<file path="src/rtl/load_use_hazard_ctl_pkg.sv">
// load_use_hazard_ctl_pkg
//   Shared definitions for the ID-stage load-use hazard controller:
//   instruction field positions, register-index width, FSM state encodings,
//   the NOP encoding and a small decode helper.
package load_use_hazard_ctl_pkg;

  localparam int REG_ADDR_W = 5;

  // Instruction field positions (MIPS-style R/I formats)
  localparam int RS_HI = 25;
  localparam int RS_LO = 21;
  localparam int RT_HI = 20;
  localparam int RT_LO = 16;
  localparam int RD_HI = 15;
  localparam int RD_LO = 11;

  localparam logic [31:0] NOP_INSTR = 32'h0000_0000;

  typedef enum logic [1:0] {
    RUN    = 2'd0,
    STALL  = 2'd1,
    FROZEN = 2'd2
  } hz_state_t;

  // rt is a real source only for ALU-rt, store and compare-branch forms
  function automatic logic rt_is_source(input logic reg_dest,
                                        input logic mem_write,
                                        input logic branch);
    return reg_dest | mem_write | branch;
  endfunction

endpackage

</file>
<file path="src/rtl/load_use_hazard_ctl_load_dest_history.sv">
// load_dest_history
//   Two-entry shift register of load destination registers in flight.
//   Entry 0 is the instruction in EXE, entry 1 the one in MEM; 0 = no load.
// Ports:
//   clk, rst   clock and asynchronous active-high reset
//   hold       freeze both entries (whole-pipeline freeze)
//   bubble     a NOP enters EXE this cycle instead of the ID instruction
//   load       ID instruction is a load
//   dest       load destination register of the ID instruction
//   lh_exe     destination of a load currently in EXE
//   lh_mem     destination of a load currently in MEM
module load_dest_history #(
  parameter int REG_ADDR_W = 5
) (
  input  logic                  clk,
  input  logic                  rst,
  input  logic                  hold,
  input  logic                  bubble,
  input  logic                  load,
  input  logic [REG_ADDR_W-1:0] dest,
  output logic [REG_ADDR_W-1:0] lh_exe,
  output logic [REG_ADDR_W-1:0] lh_mem
);

  logic [REG_ADDR_W-1:0] exe_reg;
  logic [REG_ADDR_W-1:0] mem_reg;

  always_ff @(posedge clk or posedge rst) begin
    if (rst) begin
      exe_reg <= '0;
      mem_reg <= '0;
    end else if (!hold) begin
      mem_reg <= exe_reg;
      // A bubbled load never reaches EXE, so it must not be recorded
      exe_reg <= (load && !bubble) ? dest : '0;
    end
  end

  assign lh_exe = exe_reg;
  assign lh_mem = mem_reg;

endmodule

</file>
<file path="src/rtl/load_use_hazard_ctl.sv">
// load_use_hazard_ctl
//   ID-stage hazard controller. Stalls IF/ID and bubbles ID/EXE on load-use
//   and branch-compare dependences and on the forwarding unit's freeze
//   request; an external freeze holds the whole pipeline and wins over any
//   hazard. Outputs are combinational (no added latency); STALL_ERR is sticky
//   once MAX_STALL consecutive stall cycles have occurred.
// Ports:
//   CLK, RESET       clock, asynchronous active-high reset
//   Instr            instruction in ID
//   MemRead          ID instruction is a load (dest = Instr[20:16])
//   RegDest          ID instruction reads rt as ALU source
//   MemWrite         ID instruction is a store (reads rt)
//   Branch           ID instruction is a compare-branch (reads rs, rt)
//   FWD_REQ_FREEZE   forwarding unit requests a one-cycle stall
//   EXT_FREEZE       external whole-pipeline freeze
//   STALL_IF         hold PC and IF/ID
//   BUBBLE_ID        load a NOP into ID/EXE
//   LOAD_HAZARD      the current bubble is caused by a load dependence
//   STALL_ERR        sticky stall-length error
// Optional feature (macro HAZARD_PERF_CNT_EN): adds PERF_LOAD_STALLS,
//   PERF_BR_STALLS and PERF_FREEZE_CYC cycle counters (32-bit, wrapping).
module load_use_hazard_ctl #(
  parameter int REG_ADDR_W    = load_use_hazard_ctl_pkg::REG_ADDR_W,
  parameter int BR_LOAD_STALL = 2,
  parameter int MAX_STALL     = 4
) (
  input  logic        CLK,
  input  logic        RESET,
  input  logic [31:0] Instr,
  input  logic        MemRead,
  input  logic        RegDest,
  input  logic        MemWrite,
  input  logic        Branch,
  input  logic        FWD_REQ_FREEZE,
  input  logic        EXT_FREEZE,
  output logic        STALL_IF,
  output logic        BUBBLE_ID,
  output logic        LOAD_HAZARD,
  output logic        STALL_ERR
`ifdef HAZARD_PERF_CNT_EN
  ,
  output logic [31:0] PERF_LOAD_STALLS,
  output logic [31:0] PERF_BR_STALLS,
  output logic [31:0] PERF_FREEZE_CYC
`endif
);

  import load_use_hazard_ctl_pkg::*;

  localparam int CNT_W = $clog2(MAX_STALL + 1);
  localparam logic [CNT_W-1:0] CNT_MAX = CNT_W'(MAX_STALL);

  logic [REG_ADDR_W-1:0] src_rs;
  logic [REG_ADDR_W-1:0] src_rt;
  logic [REG_ADDR_W-1:0] lh_exe;
  logic [REG_ADDR_W-1:0] lh_mem;
  logic [REG_ADDR_W-1:0] lh [2];
  logic [1:0]            lh_match;
  logic                  nb_ld;
  logic                  br_ld0;
  logic                  br_ld1;
  logic [31:0]           stall_n;
  logic                  need_stall;
  logic                  bubble;
  logic                  err_now;
  logic [CNT_W-1:0]      cnt_inc;

  hz_state_t             state_reg;
  logic [CNT_W-1:0]      cnt_reg;
  logic                  err_reg;

  // Opcode, rd, shamt and funct play no part in hazard detection
  logic unused_instr_bits;
  assign unused_instr_bits = ^{Instr[31:RS_HI+1], Instr[RD_HI:RD_LO], Instr[RD_LO-1:0]};

  assign src_rs = Instr[RS_HI:RS_LO];
  assign src_rt = rt_is_source(RegDest, MemWrite, Branch) ? Instr[RT_HI:RT_LO] : '0;

  load_dest_history #(
    .REG_ADDR_W(REG_ADDR_W)
  ) u_hist (
    .clk    (CLK),
    .rst    (RESET),
    .hold   (EXT_FREEZE),
    .bubble (bubble),
    .load   (MemRead),
    .dest   (Instr[RT_HI:RT_LO]),
    .lh_exe (lh_exe),
    .lh_mem (lh_mem)
  );

  assign lh[0] = lh_exe;
  assign lh[1] = lh_mem;

  // An empty slot holds 0, which also makes register 0 never match
  genvar gi;
  generate
    for (gi = 0; gi < 2; gi++) begin : g_match
      assign lh_match[gi] = (lh[gi] != '0) && ((src_rs == lh[gi]) || (src_rt == lh[gi]));
    end
  endgenerate

  assign nb_ld  = !Branch && lh_match[0];
  assign br_ld0 = Branch && lh_match[0];
  assign br_ld1 = Branch && lh_match[1];

  // Stall length required this cycle; re-evaluated every cycle, so a
  // branch-on-load naturally drains over BR_LOAD_STALL cycles as the load
  // moves from EXE to MEM.
  always_comb begin
    stall_n = '0;
    if (nb_ld || br_ld1 || FWD_REQ_FREEZE) stall_n = 32'd1;
    if (br_ld0 && (32'(BR_LOAD_STALL) > stall_n)) stall_n = 32'(BR_LOAD_STALL);
  end

  assign need_stall = (stall_n != '0);
  assign bubble     = !RESET && !EXT_FREEZE && need_stall;

  // Consecutive stall cycles including the current one
  assign cnt_inc = (cnt_reg >= CNT_MAX) ? CNT_MAX : cnt_reg + 1'b1;
  assign err_now = bubble && (cnt_inc >= CNT_MAX);

  assign STALL_IF    = !RESET && (EXT_FREEZE || need_stall);
  assign BUBBLE_ID   = bubble;
  assign LOAD_HAZARD = bubble && (nb_ld || br_ld0 || br_ld1);
  assign STALL_ERR   = !RESET && (err_reg || err_now);

  always_ff @(posedge CLK or posedge RESET) begin
    if (RESET) begin
      state_reg <= RUN;
      cnt_reg   <= '0;
      err_reg   <= 1'b0;
    end else begin
      if (err_now) err_reg <= 1'b1;
      case (state_reg)
        RUN: begin
          if (EXT_FREEZE) begin
            state_reg <= FROZEN;
          end else if (need_stall) begin
            state_reg <= STALL;
            cnt_reg   <= cnt_inc;
          end
        end
        STALL: begin
          if (EXT_FREEZE) begin
            state_reg <= FROZEN;
          end else if (!need_stall) begin
            state_reg <= RUN;
            cnt_reg   <= '0;
          end else begin
            cnt_reg <= cnt_inc;
          end
        end
        FROZEN: begin
          // Release cycle is itself evaluated, so a pending hazard costs
          // exactly its normal number of bubbles
          if (!EXT_FREEZE) begin
            if (need_stall) begin
              state_reg <= STALL;
              cnt_reg   <= cnt_inc;
            end else begin
              state_reg <= RUN;
              cnt_reg   <= '0;
            end
          end
        end
        default: begin
          state_reg <= RUN;
          cnt_reg   <= '0;
        end
      endcase
    end
  end

`ifdef HAZARD_PERF_CNT_EN
  logic [31:0] perf_load_reg;
  logic [31:0] perf_br_reg;
  logic [31:0] perf_frz_reg;
  logic        br_cause;
  logic        load_cause;

  // A branch-on-load cycle is attributed to the branch counter only
  assign br_cause   = bubble && (br_ld0 || br_ld1);
  assign load_cause = LOAD_HAZARD && !br_cause;

  always_ff @(posedge CLK or posedge RESET) begin
    if (RESET) begin
      perf_load_reg <= '0;
      perf_br_reg   <= '0;
      perf_frz_reg  <= '0;
    end else begin
      if (load_cause) perf_load_reg <= perf_load_reg + 32'd1;
      if (br_cause)   perf_br_reg   <= perf_br_reg + 32'd1;
      if (EXT_FREEZE) perf_frz_reg  <= perf_frz_reg + 32'd1;
    end
  end

  assign PERF_LOAD_STALLS = perf_load_reg;
  assign PERF_BR_STALLS   = perf_br_reg;
  assign PERF_FREEZE_CYC  = perf_frz_reg;
`endif

endmodule
</file>
<file path="config.mk">
export PLATFORM = asap7
export DESIGN_NAME = load_use_hazard_ctl
export DESIGN_NICKNAME = d
export VERILOG_FILES = /design/src/rtl/load_use_hazard_ctl_pkg.sv /design/src/rtl/load_use_hazard_ctl_load_dest_history.sv /design/src/rtl/load_use_hazard_ctl.sv
export SDC_FILE = /design/constraint.sdc
export NUM_CORES = 1
export LEC_CHECK = 0
export ABC_AREA = 1
export BUFFER_PORTS_ARGS = -buffer_cell BUFx2_ASAP7_75t_R
export CORE_UTILIZATION = 53
export CORNER = WC
export DETAILED_ROUTE_END_ITERATION = 12
export GPL_ROUTABILITY_DRIVEN = 0
export PLACE_DENSITY = 0.81
export SYNTH_ARGS = -nofsm -noshare
export SYNTH_HDL_FRONTEND = slang
export SYNTH_HIERARCHICAL = 1
export SYNTH_MINIMUM_KEEP_SIZE = 0
export SYNTH_SLANG_ARGS = --single-unit
</file>
<file path="constraint.sdc">
# times in ps, capacitances in fF
create_clock -name CLK -period 730 [get_ports CLK]
set_clock_uncertainty 10 [all_clocks]
set_input_delay 36.5 -clock CLK [delete_from_list [all_inputs] [get_ports CLK]]
set_output_delay 36.5 -clock CLK [all_outputs]
set_load 1 [all_outputs]
</file>
* Word-level counts from Yosys, hierarchy flattened
Index checks and enable logic that the tools add are counted.
Word-level totals: register bits 16, latch bits 0, bits in writable memories 0, memory bits (read-only) 0, input port bits 40, output and inout port bits 4, memories kept 0
Cells by class: add/sub/neg operators 1, multipliers 0, div/mod/pow operators 0, order comparisons 3, equality and inequality tests 12, shift operators 0, mux-type cells 17, bitwise gates (word level) 2, reductions and logical operators 32
Operators by type and width (count):
- > comparator 2 x 32 -> 1 bit, first input constant | 1
- two-way mux 32 bit | 1
- nonzero test 32 bit | 1
- == test 5 bit | 4
- two-way mux 3 bit | 5
- logical AND 1 bit | 13
- two-way mux 2 bit | 5
- two-way mux 5 bit | 2
- nonzero test 5 bit | 2
- logical OR 1 bit | 8
- != test 2 bit, second input constant | 4
- >= comparator 3 bit, second input constant | 2
- != test 3 bit, second input constant | 2
- one-hot mux 2 bit (3 select lines) | 1
- one-hot mux 3 bit (2 select lines) | 1
- AND reduction 3 bit | 2
- zero test 1 bit | 4
- adder 3 x 1 -> 3 bit, second input constant | 1
- == test 2 x 1 -> 1 bit, second input constant | 1
- == test 2 bit, second input constant | 1
- zero test 2 bit | 1
- two-way mux 1 bit | 2
- bitwise OR 1 bit | 2
- OR reduction 2 bit | 1

* Depth between registers and ports, before layout
Gate-level depths: netlist of the first run.
depth in word-level cells 18, gate-level depth with buffers 14, gate-level depth less buffers 14

* Cells and area by module
The synthesis of the first run kept the hierarchy.
Modules (own cells, without submodules):
- load_use_hazard_ctl | instances 1, cells each 94, area each 11.956 sq um
- load_dest_history | instances 1, cells each 52, area each 7.815 sq um

* Worst setup path before layout of the first run
Ideal clock, no wire load.
path type register to register, start point reg u_hist.mem_reg[2], in the netlist u_hist/lh_mem[2], end point reg u_hist.exe_reg[0], in the netlist u_hist/lh_exe[0], arrival 488.9 ps, required time 681.2 ps, path slack 192.3 ps, cell stages (with the launch flop) 15, buffers on the path 0, period minus slack after synthesis 537.7 ps, cell sequence DFFASRHQNx1 INVx1 XNOR2x2 NAND2x1 OR4x1 OAI21x1 NAND2x1 NAND2x1 OAI21x1 INVx4 NAND2x2 INVx2 INVx1 NAND2x1 OAI21x1
Between the ends: word-level cells in the longest chain between the ends 15, elaborated cells between the ends (all ways) 17, those cells by class order compare (1); eq/ne (2); mux (3); reduce/logical (11)
RTL lines:
- start: declaration | line load_use_hazard_ctl_load_dest_history.sv:26 | logic [REG_ADDR_W-1:0] mem_reg;
- start signal: assignment | line load_use_hazard_ctl_load_dest_history.sv:33 | mem_reg <= exe_reg;
- == test 5 bit | line load_use_hazard_ctl.sv:99 | assign lh_match[gi] = (lh[gi] != '0) && ((src_rs == lh[gi]) || (src_rt == lh[gi]));
- logical OR 1 bit | line load_use_hazard_ctl.sv:99
- logical AND 1 bit * | line load_use_hazard_ctl.sv:99
- logical AND 1 bit * | line load_use_hazard_ctl.sv:105 | assign br_ld1 = Branch && lh_match[1];
- logical OR 1 bit * (2 in a row) | line load_use_hazard_ctl.sv:112 | if (nb_ld || br_ld1 || FWD_REQ_FREEZE) stall_n = 32'd1;
- two-way mux 1 bit * | line load_use_hazard_ctl.sv:112
- > comparator 2 x 32 -> 1 bit | line load_use_hazard_ctl.sv:113 | if (br_ld0 && (32'(BR_LOAD_STALL) > stall_n)) stall_n = 32'(BR_LOAD_STALL);
- logical AND 1 bit | line load_use_hazard_ctl.sv:113
- two-way mux 32 bit * | line load_use_hazard_ctl.sv:113
- nonzero test 32 bit * | line load_use_hazard_ctl.sv:116 | assign need_stall = (stall_n != '0);
- logical AND 1 bit * | line load_use_hazard_ctl.sv:117 | assign bubble = !RESET && !EXT_FREEZE && need_stall;
- named net BUBBLE_ID | line load_use_hazard_ctl.sv:37 | output logic BUBBLE_ID,
- zero test 1 bit * | line load_use_hazard_ctl_load_dest_history.sv:35 | exe_reg <= (load && !bubble) ? dest : '0;
- logical AND 1 bit * | line load_use_hazard_ctl_load_dest_history.sv:35
- two-way mux 5 bit * | line load_use_hazard_ctl_load_dest_history.sv:35
- end signal: assignment | line load_use_hazard_ctl_load_dest_history.sv:35
- end: declaration | line load_use_hazard_ctl_load_dest_history.sv:25 | logic [REG_ADDR_W-1:0] exe_reg;
The timed path passes the listed nets; every way through them passes the cells marked *. A chain may end at the register's enable or synchronous reset.

* Worst setup path after layout of the first run
start point reg u_hist.mem_reg[2], in the netlist u_hist/lh_mem[2], end point out STALL_ERR
Between the ends: word-level cells in the longest chain between the ends 15, elaborated cells between the ends (all ways) 17, those cells by class order compare (1); eq/ne (2); mux (2); reduce/logical (12)
RTL lines:
- == test 5 bit | line load_use_hazard_ctl.sv:99
- logical OR 1 bit | line load_use_hazard_ctl.sv:99
- logical AND 1 bit * | line load_use_hazard_ctl.sv:99
- logical AND 1 bit * | line load_use_hazard_ctl.sv:105
- logical OR 1 bit * (2 in a row) | line load_use_hazard_ctl.sv:112
- two-way mux 1 bit * | line load_use_hazard_ctl.sv:112
- > comparator 2 x 32 -> 1 bit | line load_use_hazard_ctl.sv:113
- logical AND 1 bit | line load_use_hazard_ctl.sv:113
- two-way mux 32 bit * | line load_use_hazard_ctl.sv:113
- nonzero test 32 bit * | line load_use_hazard_ctl.sv:116
- logical AND 1 bit * | line load_use_hazard_ctl.sv:117
- logical AND 1 bit * | line load_use_hazard_ctl.sv:121 | assign err_now = bubble && (cnt_inc >= CNT_MAX);
- logical OR 1 bit * | line load_use_hazard_ctl.sv:126 | assign STALL_ERR = !RESET && (err_reg || err_now);
- logical AND 1 bit * | line load_use_hazard_ctl.sv:126
- end: declaration | line load_use_hazard_ctl.sv:39 | output logic STALL_ERR
Mark *: on every way between the ends. The rest lies on a longest branch, timed or not.

==> results of run 1 <==
[layer usage]
metal  up-vias  wire, um  share of wire
M7           -         0              0
M1         512         -              -
M6           0         0              0
M2         693       125           0.40
M3          55       151           0.48
M4          14        21          0.067
M5           0        15          0.048
[kinds of logic (layout without fill, tap and decap cells)]
| family | after synthesis | in the layout |
|---|---|---|
| AND/OR/NAND/NOR | 44 | 44 |
| buffers and inverters | 33 | 61 |
| AO/OA/AOI/OAI | 30 | 30 |
| XOR/XNOR | 21 | 21 |
| flip-flops | 16 | 16 |
| other | 2 | 16 |
[power by group]
part	total, uW	switching (uW)	internal [uW]
registers	20.2	1.68	18.5
logic	26.8	14.4	12.2
clock network	9.26	5.94	3.32
total	56.3	22.1	34.0
[critical path, cell delays in order (launching register included)]
cell,delay (ps)
DFFASRHQNx1,104
INVx1,40
XNOR2x2,62
NAND2x1,19
OR4x1,29
OAI21x1,24
NAND2x1,22
NAND2x1,20
OAI21x1,58
INVx4,30
NAND2x2,28
OAI21x1,18
BUFx2,31
[timing repair]
action	CTS	global route
setup buffers	0	0
endpoints found under the hold margin	13	0
resized for setup	0	0
hold buffers	6	0
[worst min path at each step]
stage	startpoint	slack (ps)	depth (start not counted)	to
after CTS	RESET	2	3	err_reg$_DFFE_PP0P_
after global placement	RESET	53	2	err_reg$_DFFE_PP0P_
final	RESET	4	3	err_reg$_DFFE_PP0P_
after floorplan	RESET	12	1	cnt_reg[0]$_DFFE_PP0P_
after global routing	RESET	1	3	cnt_reg[1]$_DFFE_PP0P_
after detailed placement	RESET	53	2	err_reg$_DFFE_PP0P_
[cells in the final DEF, fill, tap and decap left out, drive strengths merged, types with 5 or more instances in the layout]
master / synthesis / final
AOI21: 6 / 6
BUF: 2 / 30
DFFASRHQN: 16 / 16
INV: 31 / 31
NAND2: 26 / 26
NAND3: 5 / 5
OA21: 6 / 6
OAI21: 14 / 14
TIEHI: 2 / 16
XNOR2: 13 / 13
XOR2: 8 / 8
[metrics by stage]
step	worst slack, ps	area, um^2	util	total power [uW]	cells
after floorplan	192	20.4	-	43.5	160
after global placement	163	22.7	0.631	46.5	223
after detailed placement	156	22.7	0.631	47.0	223
after CTS	129	23.3	0.649	56.5	232
after global routing	108	23.3	0.649	58.7	232
final	134	23.3	0.649	56.3	232
[final cells by class]
type	count	area, um^2
Sequential cell	16	6.07
Multi-Input combinational cell	95	11.5
Clock buffer	3	0.219
Timing Repair Buffer	27	1.97
Tie cell	16	0.700
Fill cell	192	12.6
Tap cell	44	1.28
Inverter	31	1.56
==> flow_metrics.env, run 1 <==
export IMPL_path_max_fanout=5
export IMPL_synth_comb_area_leader="simple AND/OR/NAND/NOR gates"
export IMPL_syn2layout_area_growth_pct=18.0
export IMPL_cp_start_kind="flip-flop"
export IMPL_cp_required_ps=684
export IMPL_vias=1274
export IMPL_die_w_um=8.11
export IMPL_grt_pass1_vias=1272
export IMPL_grt_busiest_layer="M2"
export IMPL_r2r_end="u_hist/lh_exe[2]$_DFFE_PP0N_"
export IMPL_slew_headroom=0.459
export IMPL_drc=0
export IMPL_via_per_inst=5.49
export IMPL_firstDrtPassIters=2
export IMPL_ys_warn_count=33
export IMPL_ys_seq_elements=16
export IMPL_cap_violations=0
export IMPL_fin_setup_tns_ps=0
export IMPL_use_m2=0.147
export IMPL_holdWs_ps=4.13
export IMPL_start_util=0.550
export IMPL_yosysMostFrequentCell="INVx1"
export IMPL_synth_area_top_cells="DFFASRHQNx1, XNOR2x2, NAND2x1, OAI21x1, NAND2x2"
export IMPL_grt_setup_unrepaired="false"
export IMPL_synth_distinct_cells=26
export IMPL_drv_slew=0
export IMPL_status="finished clean"
export IMPL_synth_compound_area_frac=0.170
export IMPL_coreArea_um2=35.9
export IMPL_fin_crit_ps=596
export IMPL_grt_pass1_wl_um=551
export IMPL_cts_max_path_buffers=2
export IMPL_io_buffers=21
export IMPL_yosysSeqAreaShare=0.307
export IMPL_reg2reg_depth=14
export IMPL_die_area_um2=65.7
export IMPL_max_freq_mhz=1680
export IMPL_syn_area_um2=19.8
export IMPL_yosys_top_cells_count="INVx1, NAND2x1, DFFASRHQNx1, OAI21x1, XNOR2x2"
export IMPL_worst_slew_pin_slew_ps=173
export IMPL_grtUsageTotal=0.0650
export IMPL_grt_max_degree=20
export IMPL_synth_async_reset_ratio=1.00
export IMPL_drt_iter0_markers=21
export IMPL_peakVddDrop_v=0.000735
export IMPL_htree_levels=1
export IMPL_grtUsagem4=0.0200
export IMPL_layout_nets=230
export IMPL_synth_adder_area_share=0
export IMPL_dp_hpwl_um=268
export IMPL_die_h_um=8.11
export IMPL_netlist_area_leader_share=0.307
export IMPL_setup_viol=0
export IMPL_clkTransAtPathRegs_ps=43
export IMPL_synth_ff_type="DFFASRHQNx1"
export IMPL_endpoint_kind="primary output"
export IMPL_synthSimpleGateAreaFrac=0.240
export IMPL_postSynthCellCount=146
export IMPL_hold_viol=0
export IMPL_r2r_start="u_hist/lh_exe[1]$_DFFE_PP0N_"
export IMPL_cts_tree="done"
export IMPL_io_pins=44
export IMPL_syn_area_per_cell_um2=0.135
export IMPL_routedWlPerCell_um=1.35
export IMPL_setup_worst_path_class="flip-flop to primary output"
export IMPL_numCtsBuffers=3
export IMPL_synth_top_area_cell="DFFASRHQNx1"
export IMPL_leakage_uw=0.204
export IMPL_startpoint="u_hist/lh_mem[2]$_DFFE_PP0N_"
export IMPL_critPathArrivalTime_ps=549
export IMPL_grt_use_m3=0.125
export IMPL_rows=22
export IMPL_power_density_nw_per_um2=2410
export IMPL_r2r_slack_ps=158
export IMPL_cts_sinks=16
export IMPL_cp_endpoint="STALL_ERR"
export IMPL_layout_drive_gt1_share=0.410
export IMPL_post_route_period_util=0.816
export IMPL_antenna_cells=0
export IMPL_clkLatencyLatePin_ps=64
export IMPL_wl_um=314
export IMPL_ant_nets=0
export IMPL_hp_class="primary input to asynchronous set/reset pin"
export IMPL_synth_xor_area_frac=0.173
export IMPL_clockRootBuffer="BUFx2"
export IMPL_grt_overflow=0
Note: power is estimated with default switching activity, not from simulation.
==> inputs of run 2 (changes only) <==
- ABC_AREA: 1 -> 0
- CORE_UTILIZATION: 53 -> 47
- PLACE_DENSITY: 0.81 -> 0.77
- clock period: 730 -> 530 ps (I/O delays scaled with it)
==> run 2 against run 1 <==
Compared with the run above: the run now ends with negative setup slack unresolved; worst setup slack got worse by 180 ps; via count increased by 11%; utilization decreased by 0.98 points; sequential share of layout area decreased by 0.29 points; critical path type unchanged; largest power group unchanged.
==> flow_metrics.env, run 2 <==
export IMPL_status="finished with violations"
export IMPL_violations="negative setup slack"
export IMPL_setup_worst_path_class="flip-flop to primary output"
export IMPL_layout_drive_gt1_share=0.523
export IMPL_cts_sinks=16
export IMPL_grt_pass1_vias=1402
export IMPL_syn2layout_area_growth_pct=28.3
export IMPL_grt_max_degree=21
export IMPL_numCtsBuffers=3
export IMPL_worst_slew_pin_slew_ps=153
export IMPL_grt_pass1_wl_um=593
export IMPL_via_per_inst=5.85
export IMPL_clkTransAtPathRegs_ps=49
export IMPL_fill_cells=205
export IMPL_setup_viol=10
export IMPL_fin_crit_ps=574
export IMPL_place_inst=221
export IMPL_ant_nets=0
export IMPL_swShare=0.333
export IMPL_utilization=0.640
export IMPL_antenna_cells=0
export IMPL_power_frac_comb=0.446
export IMPL_p_sw_uw=28.9
export IMPL_yosysMostFrequentCell="INVx1"
export IMPL_use_m2=0.137
export IMPL_vias=1411
export IMPL_drc=0
export IMPL_drt_iter0_markers=17
export IMPL_wl_m4_um=29
export IMPL_leakage_uw=0.236
export IMPL_cts_tree="done"
export IMPL_max_stage_delay_ps=95
export IMPL_regArea_um2=6.07
export IMPL_syn_area_um2=18.4
export IMPL_multi_input_area_um2=10.3
export IMPL_die_h_um=8.25
export IMPL_peakVddDrop_v=0.00134
export IMPL_synth_async_reset_ratio=1.00
export IMPL_clkLatencyLatePin_ps=66
export IMPL_endpoint_kind="primary output"
export IMPL_start_util=0.498
export IMPL_critPathSlowestCell="DFFASRHQNx1"
export IMPL_clockRootBuffer="BUFx2"
export IMPL_grtUsagem4=0.0190
export IMPL_cp_start_kind="flip-flop"
export IMPL_syn_area_per_cell_um2=0.133
export IMPL_fin_setup_tns_ps=-175
export IMPL_synth_area_top_cells="DFFASRHQNx1, XNOR2x2, INVx1, AO21x2, OA21x2"
export IMPL_internal_power_uw=57.5
export IMPL_hp_class="primary input to asynchronous set/reset pin"
export IMPL_synth_top_area_cell="DFFASRHQNx1"
export IMPL_critPathArrivalTime_ps=538
export IMPL_layout_setup_ws_ps=-44.3
export IMPL_wl_um=361
export IMPL_yosysSeqAreaShare=0.330
export IMPL_layout_commonest_cell="BUFx2"
export IMPL_m3_length_um=191
export IMPL_postSynthCellCount=138
export IMPL_grt_busiest_layer="M3"
export IMPL_cap_violations=0
export IMPL_path_cells="INVx2 -> OR5x1 -> AND3x1 -> AO22x1 -> AO21x2 -> OA21x2 -> BUFx6f -> AO21x1 -> AND2x2 -> BUFx3"
export IMPL_post_route_period_util=1.08
export IMPL_netlist_area_leader_share=0.330
export IMPL_layout_nets=238
export IMPL_final_cell_mix="BUFx2, INVx1, DFFASRHQNx1, TIEHIx1, XNOR2x2"
export IMPL_wl_m2_um=126
export IMPL_ys_warn_count=33
export IMPL_die_area_um2=68.1
export IMPL_coreArea_um2=36.9
export IMPL_rows=22
export IMPL_max_freq_mhz=1740
export IMPL_path_max_fanout=7
export IMPL_ys_seq_elements=16
export IMPL_htree_levels=1
export IMPL_grt_overflow=0
export IMPL_synth_distinct_cells=32
export IMPL_drv_slew=0
export IMPL_cts_max_path_buffers=2
export IMPL_power_density_nw_per_um2=3670
export IMPL_grt_use_m3=0.151
export IMPL_grt_setup_unrepaired="true"
export IMPL_io_buffers=21
export IMPL_yosys_top_cells_count="INVx1, DFFASRHQNx1, XNOR2x2, AO21x2, OA21x2"
export IMPL_io_pins=44
export IMPL_dp_hpwl_um=275
export IMPL_die_w_um=8.25
export IMPL_firstDrtPassIters=2
export IMPL_synth_ff_type="DFFASRHQNx1"
export IMPL_grtUsageTotal=0.0686
export IMPL_slew_headroom=0.520
export IMPL_hold_viol=0
export IMPL_instances_no_fill=241
export IMPL_clock_power_share=0.217
export IMPL_cp_required_ps=494
export IMPL_routedWlPerCell_um=1.50
export IMPL_pwr_share_seq=0.337
-- run 2: path summary, 6_finish.rpt --
check                                        startpoint                            to  slack (ps)  depth (start not counted)
min in group CLK                                MemRead  u_hist/lh_exe[0]$_DFFE_PP0N_           5                          3
max in group asynchronous                         RESET      state_reg[0]$_DFFE_PP0P_         448                          4
hold reg to reg                     err_reg$_DFFE_PP0P_           err_reg$_DFFE_PP0P_          90                          2
setup / recovery           u_hist/lh_exe[0]$_DFFE_PP0N_                     STALL_ERR         -44                         10
hold / removal                                    RESET  u_hist/lh_mem[4]$_DFFE_PP0N_           2                          3
setup reg to reg           u_hist/lh_exe[0]$_DFFE_PP0N_  u_hist/lh_exe[1]$_DFFE_PP0N_         -20                         11
-- run 2: area by class of cell --
| cell class | count | share of cell area |
|---|---|---|
| inverter | 28 | 0.0630 |
| tap | 44 | 0.0544 |
| multi-input combinational | 88 | 0.436 |
| timing repair buffer | 45 | 0.143 |
| tie | 16 | 0.0297 |
| sequential | 16 | 0.257 |
| clock buffer | 4 | 0.0167 |
-- run 2: metal layers --
layer,vias to the layer above,part of all wire
M4,11,0.080
M1,570,-
M3,70,0.53
M6,0,0
M7,-,0
M5,0,0.036
M2,760,0.35
-- run 2: power by group through the flow --
stage | logic (uW) | clock network, uW | registers, uW
2_1_floorplan | 28.7 | 0 | 29.5
3_3_place_gp | 34.6 | 0 | 29.7
3_5_place_dp | 35.2 | 0 | 29.9
4_1_cts | 38.1 | 18.9 | 29.3
5_1_grt | 40.3 | 19.7 | 29.5
6_report | 38.6 | 18.8 | 29.2
-- run 2: cell families after synthesis --
family | share of synthesized area
XOR/XNOR | 0.0960
other | 0.00476
flip-flops | 0.330
AND/OR/NAND/NOR | 0.238
AO/OA/AOI/OAI | 0.225
buffers and inverters | 0.106
-- run 2: critical path: cells and delay by family (launching register included) --
kind                   cells  cell delay (ps)
AO/OA/AOI/OAI              4              153
AND/OR/NAND/NOR            3              138
flip-flops                 1               95
buffers and inverters      3               84
-- run 2: timing repair --
| action | in CTS | in global routing |
|---|---|---|
| pin swaps | 6 | 0 |
| setup buffers | 11 | 1 |
| hold buffers | 2 | 2 |
| cloned | 0 | 0 |
| setup endpoints to repair | 4 | 10 |
| hold endpoints to repair | 16 | 2 |
| resized for setup | 7 | 0 |
-- run 2: metrics by stage --
stage | setup slack (ps) | total power [uW] | area, um^2 | hold WS (ps)
2_1_floorplan | 1.76 | 58.2 | 19.1 | 17.8
3_3_place_gp | 15.3 | 64.3 | 21.9 | 52.5
3_5_place_dp | 11.8 | 65.1 | 21.9 | 53.9
4_1_cts | -40.8 | 86.3 | 23.4 | 1.21
5_1_grt | -58.1 | 89.5 | 23.6 | 1.74
6_report | -44.3 | 86.7 | 23.6 | 2.20
==> inputs of run 3 (changes only) <==
- CELL_PAD_IN_SITES_DETAIL_PLACEMENT: unset -> 1
- CELL_PAD_IN_SITES_GLOBAL_PLACEMENT: unset -> 2
- CORE_UTILIZATION: 47 -> 29
- PLACE_DENSITY: 0.77 -> unset
- PLACE_DENSITY_LB_ADDON: unset -> 0.1
==> run 3 against run 2 <==
Compared with the run above: the run still ends with negative setup slack unresolved; clock-buffer cell count stayed put; global-route usage is 1.4 points lower; utilization shrank 25 points; fmax about the same.
==> flow_metrics.env, run 3 (synthesized netlist as in run 2, its figures left out) <==
export IMPL_status="finished with violations"
export IMPL_violations="negative setup slack"
export IMPL_die_area_um2=99.2
export IMPL_path_max_fanout=5
export IMPL_ant_nets=0
export IMPL_layout_drive_gt1_share=0.525
export IMPL_cts_max_path_buffers=2
export IMPL_clockRootBuffer="BUFx2"
export IMPL_vias=1431
export IMPL_antenna_cells=0
export IMPL_crit_family="compound AO/OA/AOI/OAI gates"
export IMPL_drt_iter0_markers=21
export IMPL_endpoint_kind="primary output"
export IMPL_routedWlPerCell_um=1.65
export IMPL_crit_buf_inv=3
export IMPL_utilization=0.390
export IMPL_cts_tree="done"
export IMPL_grt_overflow=0
export IMPL_holdWs_ps=1.58
export IMPL_syn2layout_area_growth_pct=31.1
export IMPL_grt_max_degree=21
export IMPL_setup_viol=10
export IMPL_clkTransAtPathRegs_ps=49
export IMPL_layout_nets=239
export IMPL_io_pins=44
export IMPL_grt_pass1_wl_um=685
export IMPL_setup_worst_path_class="flip-flop to primary output"
export IMPL_wl_um=423
export IMPL_drc=0
export IMPL_start_util=0.298
export IMPL_cap_violations=0
export IMPL_firstDrtPassIters=2
export IMPL_max_freq_mhz=1740
export IMPL_leakage_uw=0.239
export IMPL_layout_setup_ws_ps=-43.8
export IMPL_fin_crit_ps=574
export IMPL_worst_slew_pin_slew_ps=154
export IMPL_via_per_inst=5.59
export IMPL_htree_levels=1
export IMPL_peakVddDrop_v=0.000859
export IMPL_fin_setup_tns_ps=-157
export IMPL_hp_class="primary input to asynchronous set/reset pin"
export IMPL_die_h_um=9.96
export IMPL_critPathSlowestCell="DFFASRHQNx1"
export IMPL_dp_hpwl_um=336
export IMPL_die_w_um=9.96
export IMPL_power_density_nw_per_um2=3630
export IMPL_rows=29
export IMPL_slew_headroom=0.519
export IMPL_cts_sinks=16
export IMPL_place_ws_ps=4.52
export IMPL_total_power_uw=87.5
export IMPL_cp_start_kind="flip-flop"
export IMPL_grt_setup_unrepaired="true"
export IMPL_drv_slew=0
export IMPL_layout_commonest_cell="BUFx2"
export IMPL_hold_viol=0
export IMPL_io_buffers=21
export IMPL_numCtsBuffers=3
export IMPL_max_stage_delay_ps=96
export IMPL_critPathArrivalTime_ps=537
export IMPL_clkLatencyLatePin_ps=67
export IMPL_post_route_period_util=1.08
export IMPL_grtUsageTotal=0.0550
export IMPL_final_cell_mix="BUFx2, INVx1, DFFASRHQNx1, TIEHIx1, XNOR2x2"
export IMPL_path_cells="INVx2 -> OR5x1 -> AND3x1 -> AO22x1 -> AO21x2 -> OA21x2 -> BUFx6f -> AO21x1 -> AND2x2 -> BUFx3"
export IMPL_grt_pass1_vias=1479
export IMPL_fill_cells=416
export IMPL_coreArea_um2=61.7
export IMPL_cp_required_ps=494
-- run 3: worst paths after layout --
path,start,to,slack [ps],cells after the start
worst max-delay path,u_hist/lh_exe[1]$_DFFE_PP0N_,STALL_ERR,-44,10
worst min-delay path,RESET,u_hist/lh_exe[0]$_DFFE_PP0N_,2,3
worst max register to register,u_hist/lh_exe[1]$_DFFE_PP0N_,u_hist/lh_exe[0]$_DFFE_PP0N_,-13,11
worst min register to register,err_reg$_DFFE_PP0P_,err_reg$_DFFE_PP0P_,88,2
max in group asynchronous,RESET,state_reg[1]$_DFFE_PP0P_,451,4
min in group CLK,Instr[17],u_hist/lh_exe[1]$_DFFE_PP0N_,3,3
-- run 3: layout make-up --
| type | instances | area, um^2 | area share |
|---|---|---|---|
| clock buffer | 4 | 0.394 | 0.0163 |
| inverter | 28 | 1.50 | 0.0623 |
| multi-input combinational | 88 | 10.3 | 0.426 |
| sequential | 16 | 6.07 | 0.252 |
| tap | 58 | 1.69 | 0.0702 |
| tie | 16 | 0.700 | 0.0290 |
| timing repair buffer | 46 | 3.47 | 0.144 |
-- run 3: timing repair --
item                                   4_1_cts  5_1_grt
hold buffers                                 3        1
setup buffers                               11        4
pin swaps                                    6        2
setup endpoints to repair                    5       12
endpoints found under the hold margin       17        2
gates resized for setup                      6        0
-- run 3: where the power goes --
part | internal, uW | switching, uW
logic | 21.8 | 17.1
clock network | 9.51 | 9.71
registers | 26.4 | 2.81
total | 57.7 | 29.6
-- run 3: worst reg2reg max path: stages (launching register included) --
cell         delay, ps
DFFASRHQNx1         96
INVx2               26
OR5x1               83
AND3x1              29
AO22x1              38
AO21x2              41
OA21x2              42
BUFx2               33
AND2x6              36
INVx5               14
AND4x1              44
AO21x2              26
-- run 3: routing by layer --
metal  wire length [um]  track usage
M3                  210        0.111
M2                  178        0.124
M4                   20       0.0152
M7                    0            0
M5                   14       0.0176
M6                    0            0
-- run 3: stage by stage --
step	cell area, um^2	instances
after floorplan	19.1	152
after global placement	22.2	233
after detailed placement	22.2	233
after CTS	23.7	251
after global routing	24.1	256
final	24.1	256
